$ cat src/rtl/alu_op_sequencer.sv
// Single-owner sequencer for the TotalALU datapath: one op in flight, multi-cycle timing hidden.
// Optional feature: define ALU_SEQ_ILLEGAL_EN to reject unknown funct codes with rsp_err.
module alu_op_sequencer #(
  parameter int unsigned RES_LAT    = 1,
  parameter int unsigned MUL_CYCLES = 32,
  parameter int unsigned HILO_LAT   = 1
) (
  input  logic        clk,
  input  logic        reset,
  input  logic        req_valid,
  output logic        req_ready,
  input  logic [5:0]  req_funct,
  input  logic [31:0] req_a,
  input  logic [31:0] req_b,
  output logic        rsp_valid,
  input  logic        rsp_ready,
  output logic [31:0] rsp_data,
  output logic        rsp_err,
  output logic [5:0]  alu_signal,
  output logic [31:0] alu_a,
  output logic [31:0] alu_b,
  input  logic [31:0] alu_result,
  output logic        busy
);

  localparam logic [5:0] FnMultu = 6'd25;
  localparam logic [5:0] FnDivu  = 6'd27;

  localparam logic [5:0] ResLoad  = 6'(RES_LAT - 1);
  localparam logic [5:0] MulLoad  = 6'(MUL_CYCLES - 1);
  localparam logic [5:0] HiloLoad = 6'(HILO_LAT - 1);

  typedef enum logic [2:0] {StIdle, StShort, StLong, StSettle, StResp} state_e;

`ifdef ALU_SEQ_ILLEGAL_EN
  function automatic logic fn_legal(input logic [5:0] fn);
    case (fn)
      6'd36, 6'd37, 6'd32, 6'd34, 6'd42, 6'd2, 6'd25, 6'd27, 6'd16, 6'd18: fn_legal = 1'b1;
      default: fn_legal = 1'b0;
    endcase
  endfunction
`endif

  state_e      state_q, state_d;
  logic [5:0]  cnt_q, cnt_d;
  logic [5:0]  funct_q, funct_d;
  logic [31:0] a_q, a_d;
  logic [31:0] b_q, b_d;
  logic        short_q, short_d;
  logic        err_q, err_d;
  logic        rsp_valid_q, rsp_valid_d;
  logic [31:0] rsp_data_q, rsp_data_d;
  logic        rsp_err_q, rsp_err_d;
  logic        req_ready_q, req_ready_d;
  logic        busy_q, busy_d;
  logic [5:0]  alu_signal_q, alu_signal_d;

  always_comb begin
    state_d     = state_q;
    cnt_d       = cnt_q;
    funct_d     = funct_q;
    a_d         = a_q;
    b_d         = b_q;
    short_d     = short_q;
    err_d       = err_q;
    rsp_valid_d = rsp_valid_q;
    rsp_data_d  = rsp_data_q;
    rsp_err_d   = rsp_err_q;

    // Outputs are registered from the current state, so the datapath sees each phase one
    // cycle after the FSM enters it; result sampling lines up with the last driven cycle.
    alu_signal_d = (state_q == StShort || state_q == StLong) ? funct_q : 6'd0;

    unique case (state_q)
      StIdle: begin
        if (req_valid) begin
          funct_d = req_funct;
          a_d     = req_a;
          b_d     = req_b;
          err_d   = 1'b0;
          if (req_funct == FnMultu || req_funct == FnDivu) begin
            state_d = StLong;
            cnt_d   = MulLoad;
            short_d = 1'b0;
          end else begin
            state_d = StShort;
            cnt_d   = ResLoad;
            short_d = 1'b1;
          end
`ifdef ALU_SEQ_ILLEGAL_EN
          if (!fn_legal(req_funct)) begin
            state_d = StResp;
            cnt_d   = 6'd0;
            short_d = 1'b0;
            err_d   = 1'b1;
          end
`endif
        end
      end
      StShort: begin
        if (cnt_q == 6'd0) state_d = StResp;
        else               cnt_d   = cnt_q - 6'd1;
      end
      StLong: begin
        if (cnt_q == 6'd0) begin
          state_d = StSettle;
          cnt_d   = HiloLoad;
        end else begin
          cnt_d = cnt_q - 6'd1;
        end
      end
      StSettle: begin
        if (cnt_q == 6'd0) state_d = StResp;
        else               cnt_d   = cnt_q - 6'd1;
      end
      StResp: begin
        if (!rsp_valid_q) begin
          rsp_valid_d = 1'b1;
          rsp_data_d  = short_q ? alu_result : 32'd0;
          rsp_err_d   = err_q;
        end else if (rsp_ready) begin
          rsp_valid_d = 1'b0;
          state_d     = StIdle;
        end
      end
      default: state_d = StIdle;
    endcase

    req_ready_d = (state_d == StIdle);
    busy_d      = (state_d != StIdle);
  end

  always_ff @(posedge clk) begin
    if (!reset) begin
      state_q      <= StIdle;
      cnt_q        <= 6'd0;
      funct_q      <= 6'd0;
      a_q          <= 32'd0;
      b_q          <= 32'd0;
      short_q      <= 1'b0;
      err_q        <= 1'b0;
      rsp_valid_q  <= 1'b0;
      rsp_data_q   <= 32'd0;
      rsp_err_q    <= 1'b0;
      req_ready_q  <= 1'b1;
      busy_q       <= 1'b0;
      alu_signal_q <= 6'd0;
    end else begin
      state_q      <= state_d;
      cnt_q        <= cnt_d;
      funct_q      <= funct_d;
      a_q          <= a_d;
      b_q          <= b_d;
      short_q      <= short_d;
      err_q        <= err_d;
      rsp_valid_q  <= rsp_valid_d;
      rsp_data_q   <= rsp_data_d;
      rsp_err_q    <= rsp_err_d;
      req_ready_q  <= req_ready_d;
      busy_q       <= busy_d;
      alu_signal_q <= alu_signal_d;
    end
  end

  assign req_ready  = req_ready_q;
  assign rsp_valid  = rsp_valid_q;
  assign rsp_data   = rsp_data_q;
  assign rsp_err    = rsp_err_q;
  assign alu_signal = alu_signal_q;
  assign alu_a      = a_q;
  assign alu_b      = b_q;
  assign busy       = busy_q;

endmodule

$ cat config.mk
export PLATFORM = ihp-sg13g2
export DESIGN_NAME = alu_op_sequencer
export DESIGN_NICKNAME = d
export VERILOG_FILES = /design/src/rtl/alu_op_sequencer.sv
export SDC_FILE = /design/constraint.sdc
export NUM_CORES = 1
export LEC_CHECK = 0
export BUFFER_PORTS_ARGS = -buffer_cell sg13g2_buf_2
export CELL_PAD_IN_SITES_DETAIL_PLACEMENT = 0
export CELL_PAD_IN_SITES_GLOBAL_PLACEMENT = 2
export CORE_ASPECT_RATIO = 0.9
export CORE_MARGIN = 20
export CORE_UTILIZATION = 34
export CTS_CLUSTER_SIZE = 6
export DETAILED_ROUTE_END_ITERATION = 12
export GPL_ROUTABILITY_DRIVEN = 0
export GPL_TIMING_DRIVEN = 0
export PLACE_DENSITY_LB_ADDON = 0.1
export SETUP_SLACK_MARGIN = 0.02
export SYNTH_ARGS = -nofsm -noshare
export SYNTH_HDL_FRONTEND = slang
export SYNTH_SLANG_ARGS = --single-unit
export TNS_END_PERCENT = 30
$ cat constraint.sdc
create_clock -name clk -period 1.6 [get_ports clk]
set_input_delay 0.32 -clock clk [delete_from_list [all_inputs] [get_ports clk]]
set_output_delay 0.32 -clock clk [all_outputs]
set_load 0.1 [all_outputs]
# After elaboration in Yosys (flattened, before gate mapping)
# Index checks and enable logic that the tools add are counted.
[word_totals] in_bits=106 regBits=121
[op_classes] n_eq_ne=8 n_mux=16 n_bitwise=1 n_addsub=1 reduce_logical=12
[ops] operator="2-to-1 mux 32 bit" n=1
[ops] operator="2-to-1 mux 6 bit" n=3
[ops] operator="case mux 6 bit (3 select lines)" n=1
[ops] operator="2-to-1 mux 3 bit" n=5
[ops] operator="equality test 6 x 5 -> 1 bit (second input constant)" n=2
[ops] operator="case mux 3 bit (4 select lines)" n=1
[ops] operator="equality test 3 x 2 -> 1 bit (second input constant)" n=2
[ops] operator="logical NOT 3 bit" n=2
[ops] operator="logical NOT 6 bit" n=1
[ops] operator="AND reduction 2 bit" n=3
[ops] operator="nonzero test 3 bit" n=2
[ops] operator="subtractor 6 x 1 -> 6 bit (second input constant)" n=1
[ops] operator="2-to-1 mux 5 bit" n=1
[ops] operator="!= test 2 bit (second input constant)" n=2
[ops] operator="equality test 3 x 1 -> 1 bit (second input constant)" n=1
[ops] operator="equality test 3 bit (second input constant)" n=1
[ops] operator="2-to-1 mux 1 bit" n=3
[ops] operator="AND reduction 3 bit" n=1
[ops] operator="logical OR 1 bit" n=2
[ops] operator="2-to-1 mux 2 bit" n=1
[ops] operator="OR reduction 2 bit" n=1
[ops] operator="NOT 1 bit" n=1

# Longest topological paths before layout
# Gate-level depths: netlist of the first run.
[logic_depth] ltp_word=6 ltp_mapped=9

# Worst setup path after synthesis of the first run
# OpenSTA, ideal clock, no wires.
[synth_timing] path_kind="reg-to-reg" startpoint="reg state_q[2]" endpoint="reg b_q[10], in the netlist alu_b[10]" stages_incl_launch_ff=9 arrival_time_ns=1.035 setup_slack_ns=0.448 cell_sequence="dfrbpq_1 > buf_16 > or3_1 > buf_4 > or2_2 > buf_16 > buf_16 > mux2_1 > and2_1"
[synth_between] elab_chain_cells=2
[synth_lines] item="start: declaration" line_no="44" source="state_e state_q, state_d;"
[synth_lines] item="start signal: assignment" line_no="135" source="state_q <= StIdle;"
[synth_lines] item="start signal: assignment" line_no="149" source="state_q <= state_d;"
[synth_lines] item="logical NOT 3 bit" line_no="74" source="unique case (state_q)"
[synth_lines] item="AND reduction 2 bit (no source line)"
[synth_lines] item="end signal: assignment" line_no="139" source="b_q <= 32'd0;"
[synth_lines] item="end signal: assignment" line_no="153" source="b_q <= b_d;"
[synth_lines] item="end: declaration" line_no="48" source="logic [31:0] b_q, b_d;"
# No other way between the ends.
# A chain may end at the register's enable or synchronous reset.

# Final worst setup path of the first run
[layout_timing] startpoint="reg state_q[2]" endpoint="reg a_q[23], in the netlist alu_a[23]"
[layout_between] elab_chain_cells=2
[layout_lines] item="logical NOT 3 bit" line_no="74"
[layout_lines] item="AND reduction 2 bit (no source line)"
[layout_lines] item="end signal: assignment" line_no="138" source="a_q <= 32'd0;"
[layout_lines] item="end signal: assignment" line_no="152" source="a_q <= a_d;"
[layout_lines] item="end: declaration" line_no="47" source="logic [31:0] a_q, a_d;"
# No other way between the ends.

==> flow_summary_export.csv, run 1 <==
group,metric,value,unit
status,status,"finished, violations left",
status,violations,"max-fanout violations",
synth,synth_comb_area_leader,"simple AND/OR/NAND/NOR gates",
timing,period_needed,1.47,ns
floorplanning,n_tap_cell,0,
clock_tree,clock_sinks,121,
clock_tree,cts.clk_slew.worst_paths,0.02,ns
floorplanning,start_util,35.2,%
synth,ys_seq_elements,121,
routing,drtIter0Drc,195,
routing,drt-wirelength-per-cell,25.9,microns
routing,drc,0,
grt,antenna_found_initial,0,
floorplanning,dieArea,0.0454,sq mm
grt,grt_pass1_vias,4903,
synth,synth-simple-area-share,16.0,%
job,maxCapViolCount,0,
floorplanning,dieHeight,204,microns
timing,fin_worst_skew,0.00475,ns
synth,yosysTopAreaCell,"dfrbpq_1",
synth,yosys.cell_count.top_type,"dfrbpq_1",
cells_and_area,areaGrowthSynthToFinish,44.7,%
grt,grt_max_degree,17,
pwr,totalPowerFinal,12.7,mW
synth,yosysSeqAreaShare,58.2,%
pwr,ir_drop,11100,uV
hold_path,hold_path.class,"input port to register",
routing,drt_wl_total,23400,microns
cells_and_area,drive_above_1_share,32.3,%
synth,synth_compound_area_share,5.31,%
clock_tree,cts_hold_buf,0,
critical_path,path_common_cell,"buf_16",
routing,ant_nets,0,
pwr,power_density,862,mW/mm^2
critical_path,endpoint_kind,"register",
critical_path,slowest_stage,"dfrbpq_1",
floorplanning,boundaryPins,212,
synth,syn_avg_cell_area,20.9,sq um
critical_path,critical_path_arrival,1.71,ns
synth,synthMuxAreaShare,12.3,%
cells_and_area,n_antenna_cell,0,
placed_design,hpwl,18700,microns
critical_path,start_kind,"register",
routing,routed_via_density,4.85,
critical_path,cp_cell_sequence,"buf_16, or3_1, buf_4, or2_2, buf_16, buf_8, buf_16, buf_2, mux2_1, and2_1",
critical_path,regToRegSetupSlack,0.13,ns
clock_tree,cts_buffers,49,
grt,overflow,0,
clock_tree,cts_tree,"built",
synth,synth_xor_area_share,0.143,%
synth,yosys-top-cells-count,"dfrbpq_1, and2_1, mux2_1",
placed_design,io_buffers,209,
synth,netlist_area,0.0102,sq mm
cells_and_area,final_cell_area,0.0147,sq mm
timing,finalMaxSlewViolations,0,
timing,worst_slew_pin_slew,0.251,ns
timing,rsz0062_at_grt,"no",
routing,vias,4373,
synth,ys_types,29,
synth,synth_area_leaders,"dfrbpq_1, mux2_1, and2_1, buf_16, a21oi_1",
clock_tree,clkLatencyLatePin,0.36,ns
pwr,p_leak,993,nW
cells_and_area,final_cell_count_no_fill,901,
timing,setup_slack,0.131,ns
critical_path,crit_fanout,8,
timing,setup_viol,0,
critical_path,required,1.84,ns
cells_and_area,nets,1002,
floorplanning,num_rows,42,
timing,hold_viol,0,
timing,period_share,91.8,%
synth,yosysWarnings,1,
placed_design,post-place-ws,-0.440,ns
critical_path,path_delay_family,"buffers and inverters",
placed_design,placed_cell_area,0.0132,sq mm
routing,drt_pass1_iterations,4,
critical_path,max_stage_delay,0.20,ns
clock_tree,cts_max_level,5,
grt,grt_pass1_wl,34700,microns
synth,syn_inst,487,
timing,drv_fanout,1,
cells_and_area,final_core_util,51.0,%
synth,synth_ff_type,"dfrbpq_1",
floorplanning,die_x,222,microns
floorplanning,coreArea,0.0289,sq mm
critical_path,path_class,"register to register",
grt,grt_usage,6.83,%
timing,clock.fmax,681,MHz
critical_path,critPathBufInv,6,
clock_tree,clockRootBuffer,"buf_8",
placed_design,place_inst,845,
clock_tree,clock_path_buffers,3,
synth,synth_top_area_share,58.2,%
timing,slew_headroom,90.0,%
cells_and_area,fillers,1672,
==> where the power goes <==
group | internal, mW | switching (mW)
sequential | 4.72 | 0.164
clock | 2.97 | 1.17
combinational | 1.48 | 2.19
==> layout by cell type (no fill, tap or decap) <==
cell type / instances
buf_1: 41
a21oi_2: 1
and4_1: 1
nand2_2: 1
dfrbpq_1: 121
buf_4: 1
tielo: 1
or4_1: 1
xnor2_1: 1
nand4_1: 1
buf_8: 38
nor3_1: 5
and2_1: 78
a21oi_1: 44
nand2b_1: 1
nand2_1: 43
inv_1: 15
buf_2: 221
or2_2: 1
nor2b_1: 4
nor2_2: 2
tiehi: 121
o21ai_1: 14
buf_16: 26
nor2_1: 6
or2_1: 3
nand3_1: 39
or3_1: 1
mux2_1: 69
==> cell families after synthesis <==
| kind of cell | count (synthesis) |
|---|---|
| flops | 121 |
| mux | 69 |
| simple gates | 187 |
| other cells | 2 |
| buf+inv | 48 |
| compound gates | 59 |
| xor+xnor | 1 |
==> flip-flops by register name, summed over array words and instances, names as in the netlist <==
signal and cells:
alu_b 32, busy 1, rsp_data 32, funct_q 6, alu_signal 6, state_q 3, short_q 1, rsp_valid 1
req_ready 1, cnt_q 6, alu_a 32
==> metal layers <==
layer / up-vias / global-route usage [%] / part of all wire, % / routed length, microns
Metal5: - / 0 / 0 / 0
Metal4: 0 / 0 / 0.56 / 131
Metal3: 34 / 11.5 / 45 / 10600
Metal1: 2433 / - / - / -
Metal2: 1906 / 16.3 / 54 / 12600
==> timing repair <==
item / 4_1_cts / 5_1_grt
setup endpoints to repair: 69 / 37
setup buffers: 0 / 0
gates resized for setup: 9 / 1
==> worst paths after layout <==
path                                              start                         to  depth (start not counted)
worst max-delay path              state_q[2]$_SDFF_PN0_     alu_a[23]$_SDFFE_PN0P_                         10
worst min-delay path                     alu_result[21]  rsp_data[21]$_SDFFE_PN0P_                          3
worst min register to register  funct_q[3]$_SDFFE_PN0P_   alu_signal[3]$_SDFF_PN0_                          1
worst max register to register    state_q[2]$_SDFF_PN0_     alu_a[23]$_SDFFE_PN0P_                         10
==> metrics by stage <==
stage                     setup TNS [ns]  hold WS (ns)
after floorplan                        0         0.255
after global placement                 0         0.269
after detailed placement          -24.89         0.268
after CTS                              0         0.117
after global routing                   0         0.116
final                                  0         0.140
==> worst reg2reg max path, delay by kind of cell, from the launching register on <==
| kind | cells | stage delay [ns] |
|---|---|---|
| multiplexers | 1 | 0.17 |
| AND/OR/NAND/NOR | 3 | 0.39 |
| flip-flops | 1 | 0.20 |
| buffers and inverters | 6 | 0.61 |
==> cell type report <==
cell class	count	area (sq um)	area share, %
clock buffers	49	1500	10.2
multi-input cells	316	3440	23.3
clock inverters	7	38.1	0.259
tie cells	122	885	6.01
flip-flops and latches	121	5930	40.3
inverters	8	43.5	0.296
plain buffers	40	753	5.11
repair buffers	238	2140	14.5
No activity file was read; power rests on OpenSTA's default activity.
==> inputs of run 2 (changes only) <==
==> constraint.sdc (replaced) <==
create_clock -name clk -period 1.6 [get_ports clk]
set_input_delay 0.08 -clock clk [delete_from_list [all_inputs] [get_ports clk]]
set_output_delay 0.08 -clock clk [all_outputs]
set_load 0.1 [all_outputs]
==> run 2 against run 1 <==
Effect of this change: the flow still finishes with violations (max-fanout violations); core utilization grew 5.9 points; wire length is 6.2% higher; clock-buffer cell count stayed put; critical path type unchanged; largest cell class unchanged.
==> flow_summary_export.csv, run 2 (synthesis gave the netlist of run 1 again) <==
group,metric,value,unit
critical_path,critical_path_arrival,1.71,ns
floorplanning,dieArea,0.0454,sq mm
hold_path,hold_path.class,"input port to register",
floorplanning,num_rows,42,
hold_path,hp-start,"reset",
critical_path,start_kind,"register",
cells_and_area,seq_area,0.00593,sq mm
clock_tree,clock_path_buffers,3,
cells_and_area,areaGrowthSynthToFinish,61.4,%
floorplanning,coreArea,0.0289,sq mm
clock_tree,cts_setup_buffers,0,
pwr,seqPwrFrac,38.0,%
timing,setup_slack,0.126,ns
grt,antenna_found_initial,0,
pwr,switchingPower,3.56,mW
cells_and_area,nets,1106,
grt,overflow,0,
critical_path,endpoint_kind,"register",
status,violations,"max-fanout violations",
job,maxCapViolCount,0,
grt,grt_usage,7.27,%
clock_tree,cts.clk_slew.worst_paths,0.02,ns
cells_and_area,final_core_util,56.9,%
pwr,p_leak,927,nW
routing,drtIter0Drc,185,
grt,grt_pass1_wl,37400,microns
clock_tree,clockRootBuffer,"buf_8",
pwr,power_density,784,mW/mm^2
timing,whs,0.0571,ns
pwr,ir_drop,11100,uV
critical_path,path_common_cell,"buf_16",
pwr,p_int,9.31,mW
placed_design,post-place-ws,-0.434,ns
routing,metal4WireLength,218,microns
floorplanning,die_x,222,microns
clock_tree,clkLatencyLatePin,0.36,ns
routing,ant_nets,0,
timing,fin_worst_skew,0.00461,ns
routing,vias,4794,
timing,worst_slew_pin_slew,0.251,ns
hold_path,whs_path_depth,3,
clock_tree,cts_tree,"built",
placed_design,place_inst,845,
clock_tree,cts_buffers,49,
routing,drc,0,
placed_design,io_buffers,209,
timing,slew_headroom,90.0,%
timing,period_share,92.1,%
cells_and_area,fillers,1541,
clock_tree,clock_sinks,121,
floorplanning,boundaryPins,212,
critical_path,path_delay_family,"buffers and inverters",
pwr,swShare,27.7,%
grt,grt_max_degree,17,
cells_and_area,n_antenna_cell,0,
hold_path,min_to,"rsp_data[31]$_SDFFE_PN0P_",
clock_tree,cts_max_level,5,
placed_design,hpwl,18700,microns
pwr,pwr-share-comb,29.9,%
timing,hold_viol,0,
routing,metal3RoutedLength,10900,microns
routing,routed_via_density,4.77,
timing,period_needed,1.47,ns
cells_and_area,multi_input_area,0.00344,sq mm
floorplanning,start_util,35.2,%
critical_path,crit_fanout,8,
routing,drt-wirelength-per-cell,24.7,microns
critical_path,reg2reg_from,"state_q[2]$_SDFF_PN0_",
critical_path,critPathBufInv,6,
cells_and_area,drive_above_1_share,29.0,%
routing,drt_pass1_iterations,4,
pwr,clockPowerShare,32.2,%
floorplanning,n_tap_cell,0,
critical_path,required,1.84,ns
routing,drt_wl_total,24800,microns
grt,grt_pass1_vias,5403,
cells_and_area,final_common_cell,"buf_2",
critical_path,timing.rr.end,"alu_a[18]$_SDFFE_PN0P_",
routing,top_layer,"Metal4",
status,status,"finished, violations left",
timing,clock.fmax,679,MHz
timing,rsz0062_at_grt,"no",
critical_path,path_class,"register to register",
routing,wl_metal2,13700,microns
cells_and_area,mostFrequentLayoutCells,"buf_2, dfrbpq_1, tiehi, dlygate4sd3_1, and2_1",
timing,timing.setup.tns,0,ns
critical_path,regToRegSetupSlack,0.13,ns
critical_path,cp_cell_sequence,"buf_16, or3_1, buf_4, or2_2, buf_16, buf_8, buf_16, buf_2, mux2_1, and2_1",
timing,setup_viol,0,
timing,drv_fanout,1,
critical_path,max_stage_delay,0.20,ns
critical_path,reg2reg_depth,10,
floorplanning,dieHeight,204,microns
critical_path,slowest_stage,"dfrbpq_1",
cells_and_area,final_cell_count_no_fill,1005,
timing,finalMaxSlewViolations,0,
==> run 2: changes by cell type in the layout (fill, tap and decap cells not counted), sizes merged <==
| cell | previous run | this run |
|---|---|---|
| dlygate4sd3 | 0 | 104 |
==> run 2: worst max-delay path by stage <==
stage,startpoint,end,slack [ns],cells after the start
final,state_q[2]$_SDFF_PN0_,alu_a[18]$_SDFFE_PN0P_,0.13,10
after global placement,state_q[2]$_SDFF_PN0_,alu_a[10]$_SDFFE_PN0P_,0.39,8
after detailed placement,state_q[2]$_SDFF_PN0_,alu_b[29]$_SDFFE_PN0P_,-0.43,10
after global routing,state_q[2]$_SDFF_PN0_,alu_a[1]$_SDFFE_PN0P_,0.06,10
after CTS,state_q[2]$_SDFF_PN0_,alu_a[23]$_SDFFE_PN0P_,0.04,10
after floorplan,state_q[2]$_SDFF_PN0_,alu_b[10]$_SDFFE_PN0P_,0.45,8
==> run 2: power by group through the flow <==
stage	logic [mW]	registers, mW	clock network, mW
2_1_floorplan	1.76	6.06	0
3_3_place_gp	3.58	4.91	0
3_5_place_dp	3.71	4.93	0
4_1_cts	3.86	4.90	4.20
5_1_grt	4.07	4.93	4.36
6_report	3.84	4.89	4.14
==> run 2: per-layer routing <==
layer / vias up / track usage [%]
Metal1: 2642 / -
Metal2: 2104 / 17.8
Metal3: 48 / 11.8
Metal4: 0 / 0
Metal5: - / 0
==> run 2: area by class of cell <==
cell class,count,area share [%]
inverters,8,0.265
clock buffers,49,9.16
plain buffers,40,4.58
repair buffers,342,23.3
clock inverters,7,0.232
tie cells,122,5.39
multi-input cells,316,20.9
flip-flops and latches,121,36.1
==> run 2: through the flow <==
| stage | total power, mW | instance area, sq um |
|---|---|---|
| floorplan | 7.82 | 11000 |
| global placement | 8.49 | 12900 |
| detailed placement | 8.64 | 13200 |
| CTS | 13.0 | 16400 |
| global route | 13.4 | 16400 |
| finish | 12.9 | 16400 |
==> run 2: worst min-delay path: stages <==
cell and delay [ns]:
buf_1 0.16, inv_1 0.10, a21oi_1 0.04
==> run 2: repair_timing <==
action	CTS	global route
pin swaps	0	0
gates resized for setup	9	1
setup endpoints to repair	69	44
hold buffers	104	0
endpoints found under the hold margin	104	0
==> inputs of run 3 (changes only) <==
clock period = 1.5 ns   (was 1.6 ns; I/O delays follow)
==> run 3 against run 2 <==
Effect of this change: total power increased by 7.1%; highest routed layer unchanged; the run still ends with max-fanout violations unresolved; first-iteration DRC count decreased by 9.2%; clock skew about the same; sequential share of layout area decreased by 0.12 points; largest cell class unchanged.
==> flow_summary_export.csv, run 3 (synthesis gave the netlist of run 1 again) <==
group,metric,value,unit
timing,setup_viol,0,
pwr,p_leak,925,nW
placed_design,io_buffers,209,
clock_tree,cts.clk_slew.worst_paths,0.02,ns
critical_path,crit_fanout,8,
cells_and_area,drive_above_1_share,29.0,%
grt,grt_usage,7.29,%
floorplanning,start_util,35.2,%
floorplanning,dieArea,0.0454,sq mm
pwr,pwr-share-comb,30.1,%
grt,grt_pass1_vias,5406,
critical_path,path_class,"register to register",
routing,routed_via_density,4.77,
grt,grt_util_metal4,0,%
cells_and_area,n_antenna_cell,0,
cells_and_area,final_common_cell,"buf_2",
grt,grt_pass1_wl,37500,microns
timing,hold_viol,0,
critical_path,path_delay_family,"buffers and inverters",
critical_path,critPathBufInv,6,
floorplanning,coreArea,0.0289,sq mm
grt,overflow,0,
timing,slew_headroom,90.0,%
routing,drt_wl_total,24800,microns
routing,drc,0,
critical_path,cp.depth,10,
status,violations,"max-fanout violations",
timing,drv_fanout,1,
critical_path,crit_end,"funct_q[4]$_SDFFE_PN0P_",
cells_and_area,final_core_util,57.1,%
pwr,switchingPower,3.81,mW
cells_and_area,areaGrowthSynthToFinish,61.9,%
clock_tree,cts_buffers,49,
pwr,swShare,27.6,%
hold_path,hold_path.class,"input port to register",
floorplanning,num_rows,42,
timing,whs,0.0484,ns
cells_and_area,fillers,1536,
cells_and_area,seq_area,0.00593,sq mm
critical_path,timing.rr.end,"funct_q[4]$_SDFFE_PN0P_",
clock_tree,clock_path_buffers,3,
critical_path,path_common_cell,"buf_16",
critical_path,start_kind,"register",
routing,drt_pass1_iterations,4,
floorplanning,n_tap_cell,0,
job,maxCapViolCount,0,
critical_path,required,1.74,ns
timing,finalMaxSlewViolations,0,
routing,ant_nets,0,
floorplanning,dieHeight,204,microns
placed_design,hpwl,18700,microns
clock_tree,clkLatencyLatePin,0.36,ns
grt,grt.busiest_layer,"Metal2",
timing,fin_worst_skew,0.00511,ns
routing,drtIter0Drc,168,
grt,antenna_found_initial,0,
clock_tree,clock_sinks,121,
routing,drt-wirelength-per-cell,24.7,microns
pwr,clockPowerShare,32.0,%
timing,rsz0062_at_grt,"no",
pwr,seqPwrFrac,37.8,%
cells_and_area,multi_input_area,0.00344,sq mm
timing,clock.fmax,705,MHz
critical_path,regToRegSetupSlack,0.08,ns
cells_and_area,mostFrequentLayoutCells,"buf_2, dfrbpq_1, tiehi, dlygate4sd3_1, and2_1",
critical_path,cp_cell_sequence,"buf_16, or3_1, buf_4, or2_2, buf_16, buf_16, buf_16, buf_2, mux2_1, and2_1",
cells_and_area,nets,1106,
critical_path,slowest_stage,"dfrbpq_1",
timing,worst_slew_pin_slew,0.250,ns
routing,vias,4792,
pwr,p_int,9.98,mW
critical_path,reg2reg_depth,10,
floorplanning,boundaryPins,212,
status,status,"finished, violations left",
grt,metal2_usage,17.9,%
critical_path,critical_path_arrival,1.66,ns
critical_path,reg2reg_from,"state_q[2]$_SDFF_PN0_",
timing,period_share,94.6,%
critical_path,crit_start,"state_q[2]$_SDFF_PN0_",
pwr,power_density,837,mW/mm^2
grt,grt_max_degree,17,
critical_path,max_stage_delay,0.20,ns
critical_path,endpoint_kind,"register",
clock_tree,cts_tree,"built",
floorplanning,die_x,222,microns
clock_tree,cts_max_level,5,
pwr,ir_drop,11900,uV
grt,metal3_usage,11.8,%
clock_tree,clockRootBuffer,"buf_8",
timing,period_needed,1.42,ns
run 3: cell types whose count changed in the layout (fill, tap and decap cells not counted):
cell	before	now
buf_2	221	215
buf_4	1	7
buf_16	26	27
buf_8	38	37
run 3: cell type report:
class	count	area share [%]
Buffer	40	4.57
Clock buffer	49	9.13
Clock inverter	7	0.231
Inverter	8	0.264
Multi-Input combinational cell	316	20.9
Sequential cell	121	36.0
Tie cell	122	5.37
Timing Repair Buffer	342	23.6
run 3: how the worst min path moves through the flow:
stage                     slack (ns)                   endpoint           start  depth (start not counted)
after floorplan                 0.19   rsp_data[0]$_SDFFE_PN0P_   alu_result[0]                          2
after global placement          0.26  rsp_data[22]$_SDFFE_PN0P_  alu_result[22]                          3
after detailed placement        0.26  rsp_data[21]$_SDFFE_PN0P_  alu_result[21]                          3
after CTS                       0.04  rsp_data[31]$_SDFFE_PN0P_           reset                          3
after global routing            0.06  rsp_data[31]$_SDFFE_PN0P_           reset                          3
final                           0.05  rsp_data[31]$_SDFFE_PN0P_           reset                          3
run 3: power groups by stage:
stage | Clock, mW | Sequential, mW | Combinational (mW)
2_1_floorplan | 0 | 6.47 | 1.88
3_3_place_gp | 0 | 5.23 | 3.82
3_5_place_dp | 0 | 5.25 | 3.96
4_1_cts | 4.48 | 5.22 | 4.15
5_1_grt | 4.65 | 5.26 | 4.40
6_report | 4.42 | 5.21 | 4.15
run 3: routing by layer:
metal	vias to the layer above	wire (microns)
Metal2	2091	13700
Metal3	59	10900
Metal4	0	274
Metal1	2642	-
Metal5	-	0
run 3: what timing repair did:
action / CTS / global route
setup buffers: 0 / 0
resized for setup: 13 / 4
pin swaps: 0 / 0
setup endpoints to repair: 69 / 37
hold buffers: 104 / 0
hold endpoints to repair: 104 / 0
gates cloned: 0 / 0
run 3: metrics by stage:
| step | cells | power, mW | setup TNS (ns) | setup slack (ns) | cell area [sq um] |
|---|---|---|---|---|---|
| global route | 1005 | 14.3 | 0 | 0.0228 | 16500 |
| detailed placement | 845 | 9.21 | -31.42 | -0.534 | 13200 |
| finish | 1005 | 13.8 | 0 | 0.0810 | 16500 |
| floorplan | 607 | 8.34 | 0 | 0.348 | 11000 |
| CTS | 1005 | 13.8 | 0 | 0.0223 | 16400 |
| global placement | 816 | 9.05 | 0 | 0.295 | 12900 |
run 3: tightest hold or removal path: cells and delay by family:
family	cells	cell delay [ns]
AOI/OAI and AO/OA	1	0.04
buffers and inverters	2	0.25
